`src/rtl/alu_accumulator_if.sv`:
```
// Operation/result bundle of alu_accumulator: request handshake in, accumulator and flags out.
interface alu_accumulator_if #(
    parameter int WIDTH = 4
);
    logic [WIDTH-1:0]   a;
    logic [2:0]         fn;
    logic               in_valid;
    logic               in_ready;
    logic               clear;
    logic [2*WIDTH-1:0] acc;
    logic               out_valid;
    logic               carry;
    logic               zero;

    modport master (
        output a, fn, in_valid, clear,
        input  in_ready, acc, out_valid, carry, zero
    );

    modport slave (
        input  a, fn, in_valid, clear,
        output in_ready, acc, out_valid, carry, zero
    );
endinterface

```
`src/rtl/alu_accumulator.sv`:
```
// WIDTH-bit ALU with a 2*WIDTH-bit accumulator feedback and an iterative shift-add multiplier.
// Optional registered carry/zero flags are built only when ALU_ACC_FLAGS_EN is defined.
module alu_accumulator #(
    parameter int WIDTH = 4
) (
    input  logic             clock,
    input  logic             reset,
    alu_accumulator_if.slave bus
);
    localparam int AW    = 2 * WIDTH;
    localparam int CNT_W = $clog2(WIDTH + 1);

    localparam logic [0:0] ST_IDLE = 1'b0;
    localparam logic [0:0] ST_MUL  = 1'b1;

    localparam logic [2:0] FN_INC = 3'b000;
    localparam logic [2:0] FN_ADD = 3'b001;
    localparam logic [2:0] FN_SUB = 3'b010;
    localparam logic [2:0] FN_LOG = 3'b011;
    localparam logic [2:0] FN_AND = 3'b100;
    localparam logic [2:0] FN_SHL = 3'b101;
    localparam logic [2:0] FN_SHR = 3'b110;
    localparam logic [2:0] FN_MUL = 3'b111;

    // Single-cycle result; operands are zero-extended to the accumulator width.
    function automatic logic [AW-1:0] alu_result(
        input logic [WIDTH-1:0] op_a,
        input logic [WIDTH-1:0] op_b,
        input logic [2:0]       op_fn
    );
        logic [AW-1:0] a_x;
        logic [AW-1:0] b_x;
        logic          oob;
        a_x = AW'(op_a);
        b_x = AW'(op_b);
        oob = (32'(op_a) >= 32'(AW));
        case (op_fn)
            FN_INC:  alu_result = a_x + AW'(1'b1);
            FN_ADD:  alu_result = a_x + b_x;
            FN_SUB:  alu_result = a_x - b_x;
            FN_LOG:  alu_result = {op_a | op_b, op_a ^ op_b};
            FN_AND:  alu_result = AW'(|(op_a & op_b));
            FN_SHL:  alu_result = oob ? {AW{1'b0}} : (b_x << op_a);
            FN_SHR:  alu_result = oob ? {AW{1'b0}} : (b_x >> op_a);
            default: alu_result = {AW{1'b0}};
        endcase
    endfunction

    logic [0:0]       state_q, state_d;
    logic             ready_q, ready_d;
    logic [AW-1:0]    acc_q, acc_d;
    logic             out_valid_q, out_valid_d;
    logic [AW-1:0]    mcand_q, mcand_d;
    logic [WIDTH-1:0] mplier_q, mplier_d;
    logic [AW-1:0]    psum_q, psum_d;
    logic [CNT_W-1:0] cnt_q, cnt_d;

    logic [WIDTH-1:0] op_b_s;
    logic [AW-1:0]    alu_res_s;
    logic [AW-1:0]    mul_step_s;
    logic             accept_s;
    logic             mul_last_s;

    assign op_b_s     = acc_q[WIDTH-1:0];
    assign alu_res_s  = alu_result(bus.a, op_b_s, bus.fn);
    assign accept_s   = bus.in_valid & ready_q;
    assign mul_step_s = psum_q + (mplier_q[0] ? mcand_q : {AW{1'b0}});
    assign mul_last_s = (cnt_q == CNT_W'(WIDTH - 1));

    // Next-state: clear beats everything, then accept (IDLE) or one multiply iteration (MUL).
    always_comb begin
        state_d     = state_q;
        acc_d       = acc_q;
        out_valid_d = 1'b0;
        mcand_d     = mcand_q;
        mplier_d    = mplier_q;
        psum_d      = psum_q;
        cnt_d       = cnt_q;
        case (state_q)
            ST_IDLE: begin
                if (bus.clear) begin
                    acc_d = {AW{1'b0}};
                end else if (accept_s) begin
                    if (bus.fn == FN_MUL) begin
                        mcand_d  = AW'(bus.a);
                        mplier_d = op_b_s;
                        psum_d   = {AW{1'b0}};
                        cnt_d    = {CNT_W{1'b0}};
                        state_d  = ST_MUL;
                    end else begin
                        acc_d       = alu_res_s;
                        out_valid_d = 1'b1;
                    end
                end else begin
                    state_d = ST_IDLE;
                end
            end
            ST_MUL: begin
                if (bus.clear) begin
                    acc_d   = {AW{1'b0}};
                    state_d = ST_IDLE;
                end else if (mul_last_s) begin
                    acc_d       = mul_step_s;
                    out_valid_d = 1'b1;
                    state_d     = ST_IDLE;
                end else begin
                    psum_d   = mul_step_s;
                    mcand_d  = mcand_q << 1;
                    mplier_d = mplier_q >> 1;
                    cnt_d    = cnt_q + CNT_W'(1'b1);
                end
            end
            default: begin
                state_d = ST_IDLE;
            end
        endcase
        ready_d = (state_d == ST_IDLE);
    end

    // Datapath and control registers; reset aborts any multiply immediately.
    always_ff @(posedge clock or posedge reset) begin
        if (reset) begin
            state_q     <= ST_IDLE;
            ready_q     <= 1'b1;
            acc_q       <= {AW{1'b0}};
            out_valid_q <= 1'b0;
            mcand_q     <= {AW{1'b0}};
            mplier_q    <= {WIDTH{1'b0}};
            psum_q      <= {AW{1'b0}};
            cnt_q       <= {CNT_W{1'b0}};
        end else begin
            state_q     <= state_d;
            ready_q     <= ready_d;
            acc_q       <= acc_d;
            out_valid_q <= out_valid_d;
            mcand_q     <= mcand_d;
            mplier_q    <= mplier_d;
            psum_q      <= psum_d;
            cnt_q       <= cnt_d;
        end
    end

    assign bus.acc       = acc_q;
    assign bus.out_valid = out_valid_q;
    assign bus.in_ready  = ready_q;

`ifdef ALU_ACC_FLAGS_EN
    // Carry out of bit WIDTH for increment/add, borrow for subtract, 0 otherwise.
    function automatic logic alu_carry(
        input logic [WIDTH-1:0] op_a,
        input logic [WIDTH-1:0] op_b,
        input logic [2:0]       op_fn
    );
        logic [WIDTH:0] sum;
        case (op_fn)
            FN_INC: begin
                sum       = {1'b0, op_a} + (WIDTH + 1)'(1'b1);
                alu_carry = sum[WIDTH];
            end
            FN_ADD: begin
                sum       = {1'b0, op_a} + {1'b0, op_b};
                alu_carry = sum[WIDTH];
            end
            FN_SUB:  alu_carry = (op_a < op_b);
            default: alu_carry = 1'b0;
        endcase
    endfunction

    logic carry_q, carry_d;
    logic zero_q, zero_d;

    // Flags follow every acc write; a multiply result never carries.
    always_comb begin
        carry_d = carry_q;
        zero_d  = zero_q;
        if (bus.clear) begin
            carry_d = 1'b0;
            zero_d  = 1'b1;
        end else if (out_valid_d) begin
            carry_d = (state_q == ST_IDLE) ? alu_carry(bus.a, op_b_s, bus.fn) : 1'b0;
            zero_d  = (acc_d == {AW{1'b0}});
        end else begin
            carry_d = carry_q;
        end
    end

    // Flag registers.
    always_ff @(posedge clock or posedge reset) begin
        if (reset) begin
            carry_q <= 1'b0;
            zero_q  <= 1'b1;
        end else begin
            carry_q <= carry_d;
            zero_q  <= zero_d;
        end
    end

    assign bus.carry = carry_q;
    assign bus.zero  = zero_q;
`else
    assign bus.carry = 1'b0;
    assign bus.zero  = 1'b0;
`endif
endmodule

```
`src/flat_wrapper.sv`:
```
// flat-port wrapper written by rule: the top's interface ports become plain ports
module alu_accumulator_flat 
#(
    parameter int WIDTH = 4
)
  (clock, reset, bus_a, bus_fn, bus_in_valid, bus_clear, bus_in_ready, bus_acc, bus_out_valid, bus_carry, bus_zero);
  alu_accumulator_if #(.WIDTH(WIDTH)) bus_i ();
  input  logic clock;
  input  logic reset;
  input wire logic [$bits(bus_i.a)-1:0] bus_a;
  input wire logic [$bits(bus_i.fn)-1:0] bus_fn;
  input wire logic [$bits(bus_i.in_valid)-1:0] bus_in_valid;
  input wire logic [$bits(bus_i.clear)-1:0] bus_clear;
  output wire logic [$bits(bus_i.in_ready)-1:0] bus_in_ready;
  output wire logic [$bits(bus_i.acc)-1:0] bus_acc;
  output wire logic [$bits(bus_i.out_valid)-1:0] bus_out_valid;
  output wire logic [$bits(bus_i.carry)-1:0] bus_carry;
  output wire logic [$bits(bus_i.zero)-1:0] bus_zero;
  assign bus_i.a = bus_a;
  assign bus_i.fn = bus_fn;
  assign bus_i.in_valid = bus_in_valid;
  assign bus_i.clear = bus_clear;
  assign bus_in_ready = bus_i.in_ready;
  assign bus_acc = bus_i.acc;
  assign bus_out_valid = bus_i.out_valid;
  assign bus_carry = bus_i.carry;
  assign bus_zero = bus_i.zero;
  alu_accumulator #(.WIDTH(WIDTH)) u_core (.clock(clock), .reset(reset), .bus(bus_i));
endmodule
```
`config.mk`:
```
export PLATFORM = asap7
export DESIGN_NAME = alu_accumulator_flat
export DESIGN_NICKNAME = d
export VERILOG_FILES = /design/src/rtl/alu_accumulator_if.sv /design/src/rtl/alu_accumulator.sv /design/src/flat_wrapper.sv
export SDC_FILE = /design/constraint.sdc
export NUM_CORES = 1
export LEC_CHECK = 0
export ABC_AREA = 1
export BUFFER_PORTS_ARGS = -buffer_cell BUFx2_ASAP7_75t_R
export CAP_MARGIN = 25
export CORE_MARGIN = 1.2
export CORE_UTILIZATION = 35
export CORNER = TC
export CTS_CLUSTER_SIZE = 24
export DETAILED_ROUTE_END_ITERATION = 6
export PLACE_DENSITY_LB_ADDON = 0.15
export SKIP_LAST_GASP = 1
export SYNTH_ARGS = -nofsm -noshare
export SYNTH_HDL_FRONTEND = slang
export SYNTH_SLANG_ARGS = --single-unit
```
`constraint.sdc`:
```
# times in ps, capacitances in fF
create_clock -name clock -period 1030 [get_ports clock]
set_input_delay 206 -clock clock [delete_from_list [all_inputs] [get_ports clock]]
set_output_delay 206 -clock clock [all_outputs]
set_load 1 [all_outputs]
```
==> results of run 1 <==
sequential cells by signal (all words and copies together), names as in the netlist:
register,flops
u_core.mplier_q,4
u_core.psum_q,8
u_core.bus.in_ready,1
u_core.state_q,1
u_core.mcand_q,8
u_core.bus.acc,8
u_core.bus.out_valid,1
u_core.cnt_q,3
where the power goes:
part           internal [mW]  leakage [nW]  switching [mW]
sequential            0.0416          5.51         0.00909
combinational         0.0228          25.3          0.0339
clock                 0.0165          1.24          0.0144
how the worst max path moves through the flow:
| stage | to | start | slack, ps |
|---|---|---|---|
| after floorplan | u_core.bus.acc[5] | bus_a[0] | 548 |
| after global placement | u_core.bus.acc[5] | bus_a[0] | 518 |
| after detailed placement | u_core.bus.acc[5] | bus_a[0] | 522 |
| after CTS | u_core.cnt_q[1] | bus_clear | 581 |
| after global routing | u_core.cnt_q[1] | u_core.state_q | 566 |
| final | u_core.cnt_q[1] | bus_clear | 579 |
layout make-up:
| type | count | area (µm²) |
|---|---|---|
| inverters | 64 | 2.99 |
| clock inverters | 1 | 0.0875 |
| repair buffers | 21 | 1.55 |
| multi-input cells | 242 | 25.3 |
| fillers | 649 | 70.8 |
| flip-flops and latches | 34 | 12.9 |
| tie cells | 36 | 1.57 |
| well taps | 80 | 2.33 |
| clock buffers | 7 | 0.889 |
metrics by stage:
step | hold WS (ps) | power (mW)
2_1_floorplan | 54.9 | 0.100
3_3_place_gp | 58.2 | 0.109
3_5_place_dp | 57.3 | 0.108
4_1_cts | 58.4 | 0.139
5_1_grt | 59.7 | 0.144
6_report | 57.6 | 0.138
metal layers:
metal	track usage	wire length [µm]	vias up
M1	-	-	1209
M2	0.159	412	1789
M3	0.118	427	150
M4	0.0139	52	21
M5	0.0134	22	0
M6	0	0	0
M7	0	0	-
critical path, stage by stage:
cell	delay, ps
BUFx2	24
NOR2x2	26
AND2x4	39
INVx4	12
OA21x2	31
NOR2x2	50
INVx3	43
AO21x1	28
OA21x2	23
cell families after synthesis:
group / count (synthesis) / share of synthesized area
AOI/OAI and AO/OA: 107 / 0.281
xor gates and xnor gates: 4 / 0.0151
adders and majority gates: 5 / 0.0223
buffers and inverters: 76 / 0.0992
DFF: 34 / 0.303
other: 2 / 0.00206
and+or+nand+nor: 126 / 0.277
layout by cell type (no fill, tap or decap), types with 2 or more instances in the layout:
cell type,n
AND2x2,9
AND2x4,2
AND3x1,13
AO21x1,29
AO22x1,3
AO32x1,4
AOI211x1,2
AOI21x1,25
AOI22x1,8
BUFx2,20
BUFx4,5
DFFASRHQNx1,34
FAx1,4
INVx1,55
INVx2,6
INVx3,2
INVx4,2
NAND2x1,23
NOR2x1,54
NOR2x2,2
NOR3x1,4
OA21x2,12
OAI21x1,20
OAI22x1,2
OR2x2,4
OR3x1,9
OR4x1,3
TIEHIx1,34
TIELOx1,2
XOR2x2,4
==> key figures, run 1 <==
Die
  • DIE WIDTH: 13.4 µm
  • Number of top-level pins: 23
  • Initial Util: 0.359
  • Die Span Y: 13.4 µm
  • Die outline area: 180 µm²
  • Core footprint: 118 µm²
  • Cell row count: 40

Synthesis
  • Synth unique cells: 39
  • Post-Syn Area: 42.5 µm²
  • Yosys reg bits: 34
  • Predominant post-synthesis flop cell: DFFASRHQNx1
  • Area contributors post-synth: DFFASRHQNx1 30%, NOR2x1 11%, AOI21x1 6.9%
  • Post-synthesis sequential area ratio: 0.303
  • Most numerous cell in the Yosys netlist: INVx1
  • Post-synth top area share: 0.303
  • Ys async rst share: 1.00
  • Cell type with the largest total area after synthesis: DFFASRHQNx1
  • Syn_area_per_cell: 0.120 µm²
  • Cells after synthesis: 354
  • Top cells by count, synth: 55 x INVx1, 54 x NOR2x1, 34 x DFFASRHQNx1
  • Yosys Warn Count: 1

Final layout
  • Area growth from synthesis to layout: 12.0%
  • Final #Nets: 419
  • Share of layout cells above drive strength 1: 0.185
  • Final Non-Filler Cells: 485
  • Ant. Diodes: 0
  • Final Instance Area: 47.6 µm²
  • Core Util, Final: 0.402

Outcome
  • Status: finished, final reports clean

Worst setup path
  • Kind of critical path: in -> reg
  • Worst r2r src: u_core.state_q
  • Reg-to-reg endpoint: u_core.cnt_q[1]
  • Crit path max fanout: 25
  • Worst R2R Setup Slack: slightly below 600 ps
  • Worst EP arrival: 490 ps
  • CP Launch Type: input port
  • CP endpoint kind: flip-flop
  • Worst Reg2Reg Path Length in Cells: 8
  • Critical Path RT: 1069 ps

STA
  • Worst setup margin: 579 ps
  • Final Cycle Share: 0.438
  • Slew of the pin with the lowest slew margin: 172 ps
  • Slew margin rel.: 0.462
  • Final setup viols: 0
  • Unrepaired setup endpoints after global routing: no
  • Fmax: 2220 MHz
  • TNS Setup: 0 ps
  • Max-slew violations: 0
  • Skew final: 3.24 ps
  • Final hold violation count: 0
  • Min Tclk post-route: 451 ps

CTS
  • CTS Buf Count: 5
  • Post-CTS sizing: 0
  • Htree depth: 2
  • CTS Sinks: 34
  • Root buffer cell: BUFx4
  • Setup Buffers After CTS: 0
  • CTS tree: done
  • Hold Buf Count CTS: 0
  • Reg clk slew, reported paths: approximately 22 ps
  • Clk buf depth: 2
  • Worst skew pair latency: 56 ps

Pwr
  • PD cells: approximately 2900 nW/µm²
  • Lkg Pwr: 32.1 nW
  • Max IR drop VDD: 1180 µV

Min path
  • Hold Path Depth: 1
  • Worst hold start: u_core.mcand_q[7]
  • Hold Crit Class: reg -> reg
  • Worst hold endpoint: u_core.mcand_q[7]

Placement
  • GPL Wtd Cong: 0.541
  • Place WS: ~520 ps
  • IO Port Bufs: 20
  • Placed cell count: 477
  • Cell Area, Placed: 46.6 µm²
  • Hpwl dp: 716 µm

Route
  • Drt initial violations: 81
  • DRC: 0
  • Avg WL per Cell: 1.88 µm
  • Vias per Instance: between 6 and 7
  • DRT Pass-1 Iters: 2
  • DR vias: 3169
  • Routed Antenna Nets: 0
  • Detailed Route WL: just over 900 µm

Global route
  • Gr usage total: 0.0624
  • Vias in the first global route: 2783
  • Grt total ovfl: 0
  • Pin count of the biggest net entering global routing: 35
  • Global-route wire length before repair: between 1 and 1.5 mm

Flow run
  • Number of max-cap violations: 0
Note: power is estimated with default switching activity, not from simulation.
==> run 2, diff against run 1 <==
Clock period 1030 ps to 440 ps, I/O delays scaled along.
==> run 2 against run 1 <==
Core utilization rose by 0.28 points. Critical path type is now reg -> reg. Via count fell by 1.1%. Register-to-register slack got worse by 480 ps. Power rose by 130%. Highest routed layer unchanged. Sequential power rose by 130%.
==> key figures, run 2 (synthesized netlist as in run 1, its figures left out) <==
CTS
  • Root buffer cell: BUFx4
  • CTS Buf Count: 5
  • Worst skew pair latency: 55 ps
  • Htree depth: 2
  • Reg clk slew, reported paths: 23 ps
  • Post-CTS sizing: 0
  • CTS Sinks: 34
  • Setup Buffers After CTS: 0
  • Clk buf depth: 2
  • Hold Buf Count CTS: 0
  • CTS tree: done

STA
  • Unrepaired setup endpoints after global routing: no
  • Slew of the pin with the lowest slew margin: 140 ps
  • Final Cycle Share: 0.767
  • Worst hold margin: 57.3 ps
  • Final hold violation count: 0
  • Max-slew violations: 0
  • TNS Setup: 0 ps
  • Min Tclk post-route: between 300 and 400 ps
  • Fmax: 2960 MHz
  • Slew margin rel.: 0.562
  • Final setup viols: 0
  • Skew final: 2.83 ps

Final layout
  • Final Non-Filler Cells: 489
  • Final #Nets: approximately 420
  • Area growth from synthesis to layout: 12.8%
  • Share of layout cells above drive strength 1: 0.193
  • Commonest non-fill, non-tap cell in the layout: INVx1
  • Core Util, Final: 0.405
  • Final Instance Area: between 40 and 50 µm²
  • Most frequent cells in the layout: 55 x INVx1, 54 x NOR2x1, 34 x DFFASRHQNx1, 34 x TIEHIx1, 29 x AO21x1
  • Ant. Diodes: 0

Worst setup path
  • Critical-path top delay cell: DFFASRHQNx1
  • Critical Path RT: 477 ps
  • Worst R2R Setup Slack: 102 ps
  • Crit path max fanout: 9
  • Cell mode on critical path: AOI21x1
  • CP endpoint kind: flip-flop
  • Worst Reg2Reg Path Length in Cells: 11
  • Slowest stage delay, CP: 67 ps
  • Buffers & Inverters on Critical Path: 2
  • Reg-to-reg endpoint: u_core.psum_q[6]
  • Kind of critical path: reg -> reg
  • CP Launch Type: flip-flop
  • Worst r2r src: u_core.mplier_q[0]
  • Critical path, cell by cell: BUFx3 -> OR2x2 -> FAx1 -> INVx1 -> MAJx2 -> AOI21x1 -> NAND2x1 -> AOI21x1 -> AND2x2 -> NOR2x1 -> OAI22x1
  • Worst setup path start: u_core.mplier_q[0]
  • Top delay family on crit path: simple AND/OR/NAND/NOR gates
  • Worst EP arrival: 374 ps

Flow run
  • Number of max-cap violations: 0

Global route
  • Gr usage total: 0.0626
  • Global-route wire length before repair: 1.45 mm
  • Grt total ovfl: 0
  • Pin count of the biggest net entering global routing: 25
  • Vias in the first global route: 2889

Pwr
  • PD cells: 6750 nW/µm²
  • Lkg Pwr: 32.7 nW
  • Max IR drop VDD: 1810 µV

Route
  • DRT Pass-1 Iters: 4
  • Routed Antenna Nets: 0
  • DRC: 0
  • Drt initial violations: 68
  • DR vias: between 3k and 4k
  • Detailed Route WL: 882 µm
  • Avg WL per Cell: 1.80 µm
  • DRT M2 WL: 380 µm
  • Detail Route M4 WL: 54 µm
  • DR WL M3: 422 µm
  • Vias per Instance: 6.41

Die
  • Die Span Y: 13.4 µm
  • Cell row count: 40
  • Core footprint: 118 µm²
  • Number of top-level pins: 23
  • DIE WIDTH: 13.4 µm
  • Initial Util: 0.359
  • Die outline area: between 150 and 200 µm²

Placement
  • IO Port Bufs: 20
  • GPL Wtd Cong: 0.588
  • Placed cell count: 481
  • Cell Area, Placed: between 40 and 50 µm²
  • Hpwl dp: 710 µm

Min path
  • Hold Path Depth: 1
  • Worst hold start: u_core.mcand_q[7]
  • Hold Crit Class: reg -> reg
  • Worst hold endpoint: u_core.mcand_q[7]

Outcome
  • Status: finished, final reports clean
## run 2: changes by cell type in the layout (fill, tap and decap cells not counted), sizes merged
cell	previous run	this run
INV	65	64
BUF	28	33
## run 2: cell type report
class | count | area, µm²
Clock buffer | 8 | 0.962
Fill cell | 631 | 70.5
Inverter | 64 | 2.99
Multi-Input combinational cell | 242 | 25.3
Sequential cell | 34 | 12.9
Tap cell | 80 | 2.33
Tie cell | 36 | 1.57
Timing Repair Buffer | 25 | 1.90
## run 2: power breakdown
group,internal [mW],switching (mW)
clock,0.0398,0.0320
combinational,0.0548,0.0823
sequential,0.0973,0.0172
total,0.192,0.132
## run 2: worst max-delay path by stage
stage | slack [ps] | depth (start not counted) | to
2_1_floorplan | 76 | 12 | u_core.bus.acc[5]
3_3_place_gp | 60 | 12 | u_core.bus.acc[5]
3_5_place_dp | 56 | 12 | u_core.bus.acc[5]
4_1_cts | 99 | 9 | u_core.bus.acc[3]
5_1_grt | 87 | 9 | u_core.bus.acc[3]
6_report | 102 | 11 | u_core.psum_q[6]
## run 2: layer usage
metal,GRT usage,part of all wire
M2,0.155,0.43
M3,0.123,0.48
M4,0.0124,0.061
M5,0.0143,0.027
M6,0,0
M7,0,0
## run 2: worst reg2reg max path: cells and delay by family (launching register included)
family | cells | stage delay (ps)
simple gates | 4 | 85
fa+ha+maj | 2 | 68
compound gates | 3 | 47
flops | 1 | 67
buf+inv | 2 | 52
## run 2: stage by stage
stage | power (mW) | worst slack, ps
2_1_floorplan | 0.235 | 75.6
3_3_place_gp | 0.254 | 59.9
3_5_place_dp | 0.254 | 56.2
4_1_cts | 0.326 | 99.4
5_1_grt | 0.338 | 87.5
6_report | 0.323 | 102
==> run 3, diff against run 2 <==
Clock period 440 ps to 350 ps, I/O delays scaled along.
==> run 3 against run 2 <==
Via count decreased by 0.29%. Die area unchanged. Flip-flop and latch count is the same. Cell count up 2.5%. First-iteration DRC count shrank 5.9%. Critical path depth rose by 1. Non-clock buffer count is 13 higher. Critical path type unchanged. Critical endpoint unchanged.
==> key figures, run 3 (synthesized netlist as in run 1, its figures left out) <==
Outcome
  • Status: finished, final reports clean

Global route
  • Global-route wire length before repair: 1.43 mm
  • Pin count of the biggest net entering global routing: 35
  • Vias in the first global route: 2828
  • Gr usage total: 0.0607
  • Grt total ovfl: 0

CTS
  • Htree depth: 2
  • CTS Buf Count: 5
  • Setup Buffers After CTS: 0
  • CTS Sinks: 34
  • Post-CTS sizing: 0
  • Root buffer cell: BUFx4
  • CTS tree: done
  • Hold Buf Count CTS: 0
  • Reg clk slew, reported paths: about 22 ps
  • Clk buf depth: 2
  • Worst skew pair latency: approximately 55 ps

Route
  • Routed Antenna Nets: 0
  • DR vias: 3124
  • Drt initial violations: 64
  • Detailed Route WL: 867 µm
  • Avg WL per Cell: between 1.5 and 2 µm
  • DRT Pass-1 Iters: 3
  • Vias per Instance: 6.24
  • DRC: 0

Final layout
  • Final Non-Filler Cells: 501
  • Ant. Diodes: 0
  • Core Util, Final: 0.413
  • Share of layout cells above drive strength 1: 0.216
  • Most frequent cells in the layout: 55 x INVx1, 54 x NOR2x1, 34 x DFFASRHQNx1, 34 x TIEHIx1, 29 x AO21x1
  • Area growth from synthesis to layout: 15.1%
  • Final #Nets: 436
  • Commonest non-fill, non-tap cell in the layout: INVx1

STA
  • Worst hold margin: 43.0 ps
  • Max-slew violations: 0
  • TNS Setup: 0 ps
  • Final Cycle Share: 0.953
  • Slew margin rel.: 0.668
  • Unrepaired setup endpoints after global routing: no
  • Slew of the pin with the lowest slew margin: 106 ps
  • Final hold violation count: 0
  • Min Tclk post-route: between 300 and 400 ps
  • Fmax: ~3000 MHz
  • Final setup viols: 0
  • Skew final: between 3 and 4 ps
  • Worst setup margin: ~17 ps

Flow run
  • Number of max-cap violations: 0

Placement
  • IO Port Bufs: 20
  • Place WS: approximately 14 ps
  • Hpwl dp: 717 µm
  • Placed cell count: 494
  • GPL Wtd Cong: 0.582

Pwr
  • Max IR drop VDD: ~2300 µV
  • Lkg Pwr: approximately 34 nW
  • PD cells: 8020 nW/µm²

Die
  • Core footprint: 118 µm²
  • Initial Util: 0.359
  • Cell row count: 40
  • DIE WIDTH: between 10 and 15 µm
  • Number of top-level pins: 23
  • Die outline area: 180 µm²
  • Die Span Y: between 10 and 15 µm

Worst setup path
  • Crit path max fanout: 5
  • CP Launch Type: flip-flop
  • CP endpoint kind: flip-flop
  • Kind of critical path: reg -> reg
  • Critical Path RT: 387 ps
  • Worst EP arrival: 370 ps

Min path
  • Hold Crit Class: in -> reg
-- run 3: changes by cell type in the layout (fill, tap and decap cells not counted), sizes merged --
cell | before | now
INV | 64 | 65
BUF | 33 | 44
-- run 3: worst max-delay path, cell delays in order, from the launching register on --
cell         delay (ps)
DFFASRHQNx1          79
INVx2                16
AND3x1               25
INVx1                14
FAx1                 35
INVx1                17
MAJx2                31
AOI21x1              16
NAND2x1              14
AOI21x1              17
AND2x2               26
NOR2x1               12
OAI22x1              13
-- run 3: final cells by class --
type / count / area (µm²)
inverter: 64 / 2.99
timing repair buffer: 38 / 3.15
clock inverter: 1 / 0.0875
clock buffer: 6 / 0.583
tie: 36 / 1.57
sequential: 34 / 12.9
multi-input combinational: 242 / 25.3
fill: 663 / 69.5
tap: 80 / 2.33
-- run 3: per-stage QoR --
stage | power, mW | area [µm²]
after CTS | 0.396 | 48.9
after global placement | 0.326 | 48.2
final | 0.392 | 48.9
after detailed placement | 0.327 | 48.2
after global routing | 0.410 | 48.9
after floorplan | 0.295 | 44.0
-- run 3: power breakdown --
group	switching, mW	internal [mW]	total (mW)
Combinational	0.105	0.0740	0.179
Clock	0.0393	0.0301	0.0694
Sequential	0.0219	0.122	0.144
Total	0.166	0.226	0.392
-- run 3: worst paths after layout --
| path | slack, ps | endpoint | from | cells after the start |
|---|---|---|---|---|
| setup / recovery | 17 | u_core.psum_q[6] | u_core.mplier_q[0] | 12 |
| hold / removal | 43 | u_core.bus.out_valid | bus_in_valid | 2 |
| setup reg to reg | 17 | u_core.psum_q[6] | u_core.mplier_q[0] | 12 |
| hold reg to reg | 57 | u_core.mcand_q[7] | u_core.mcand_q[7] | 1 |
| max in group asynchronous | 249 | u_core.bus.in_ready | reset | 3 |
| min in group asynchronous | 49 | u_core.cnt_q[2] | reset | 3 |
-- run 3: layer usage --
layer | global-route usage | wire length [µm] | vias up
M3 | 0.115 | 406 | 131
M7 | 0 | 0 | -
M1 | - | - | 1241
M5 | 0.0107 | 17 | 0
M2 | 0.157 | 382 | 1733
M6 | 0 | 0 | 0
M4 | 0.0135 | 62 | 19
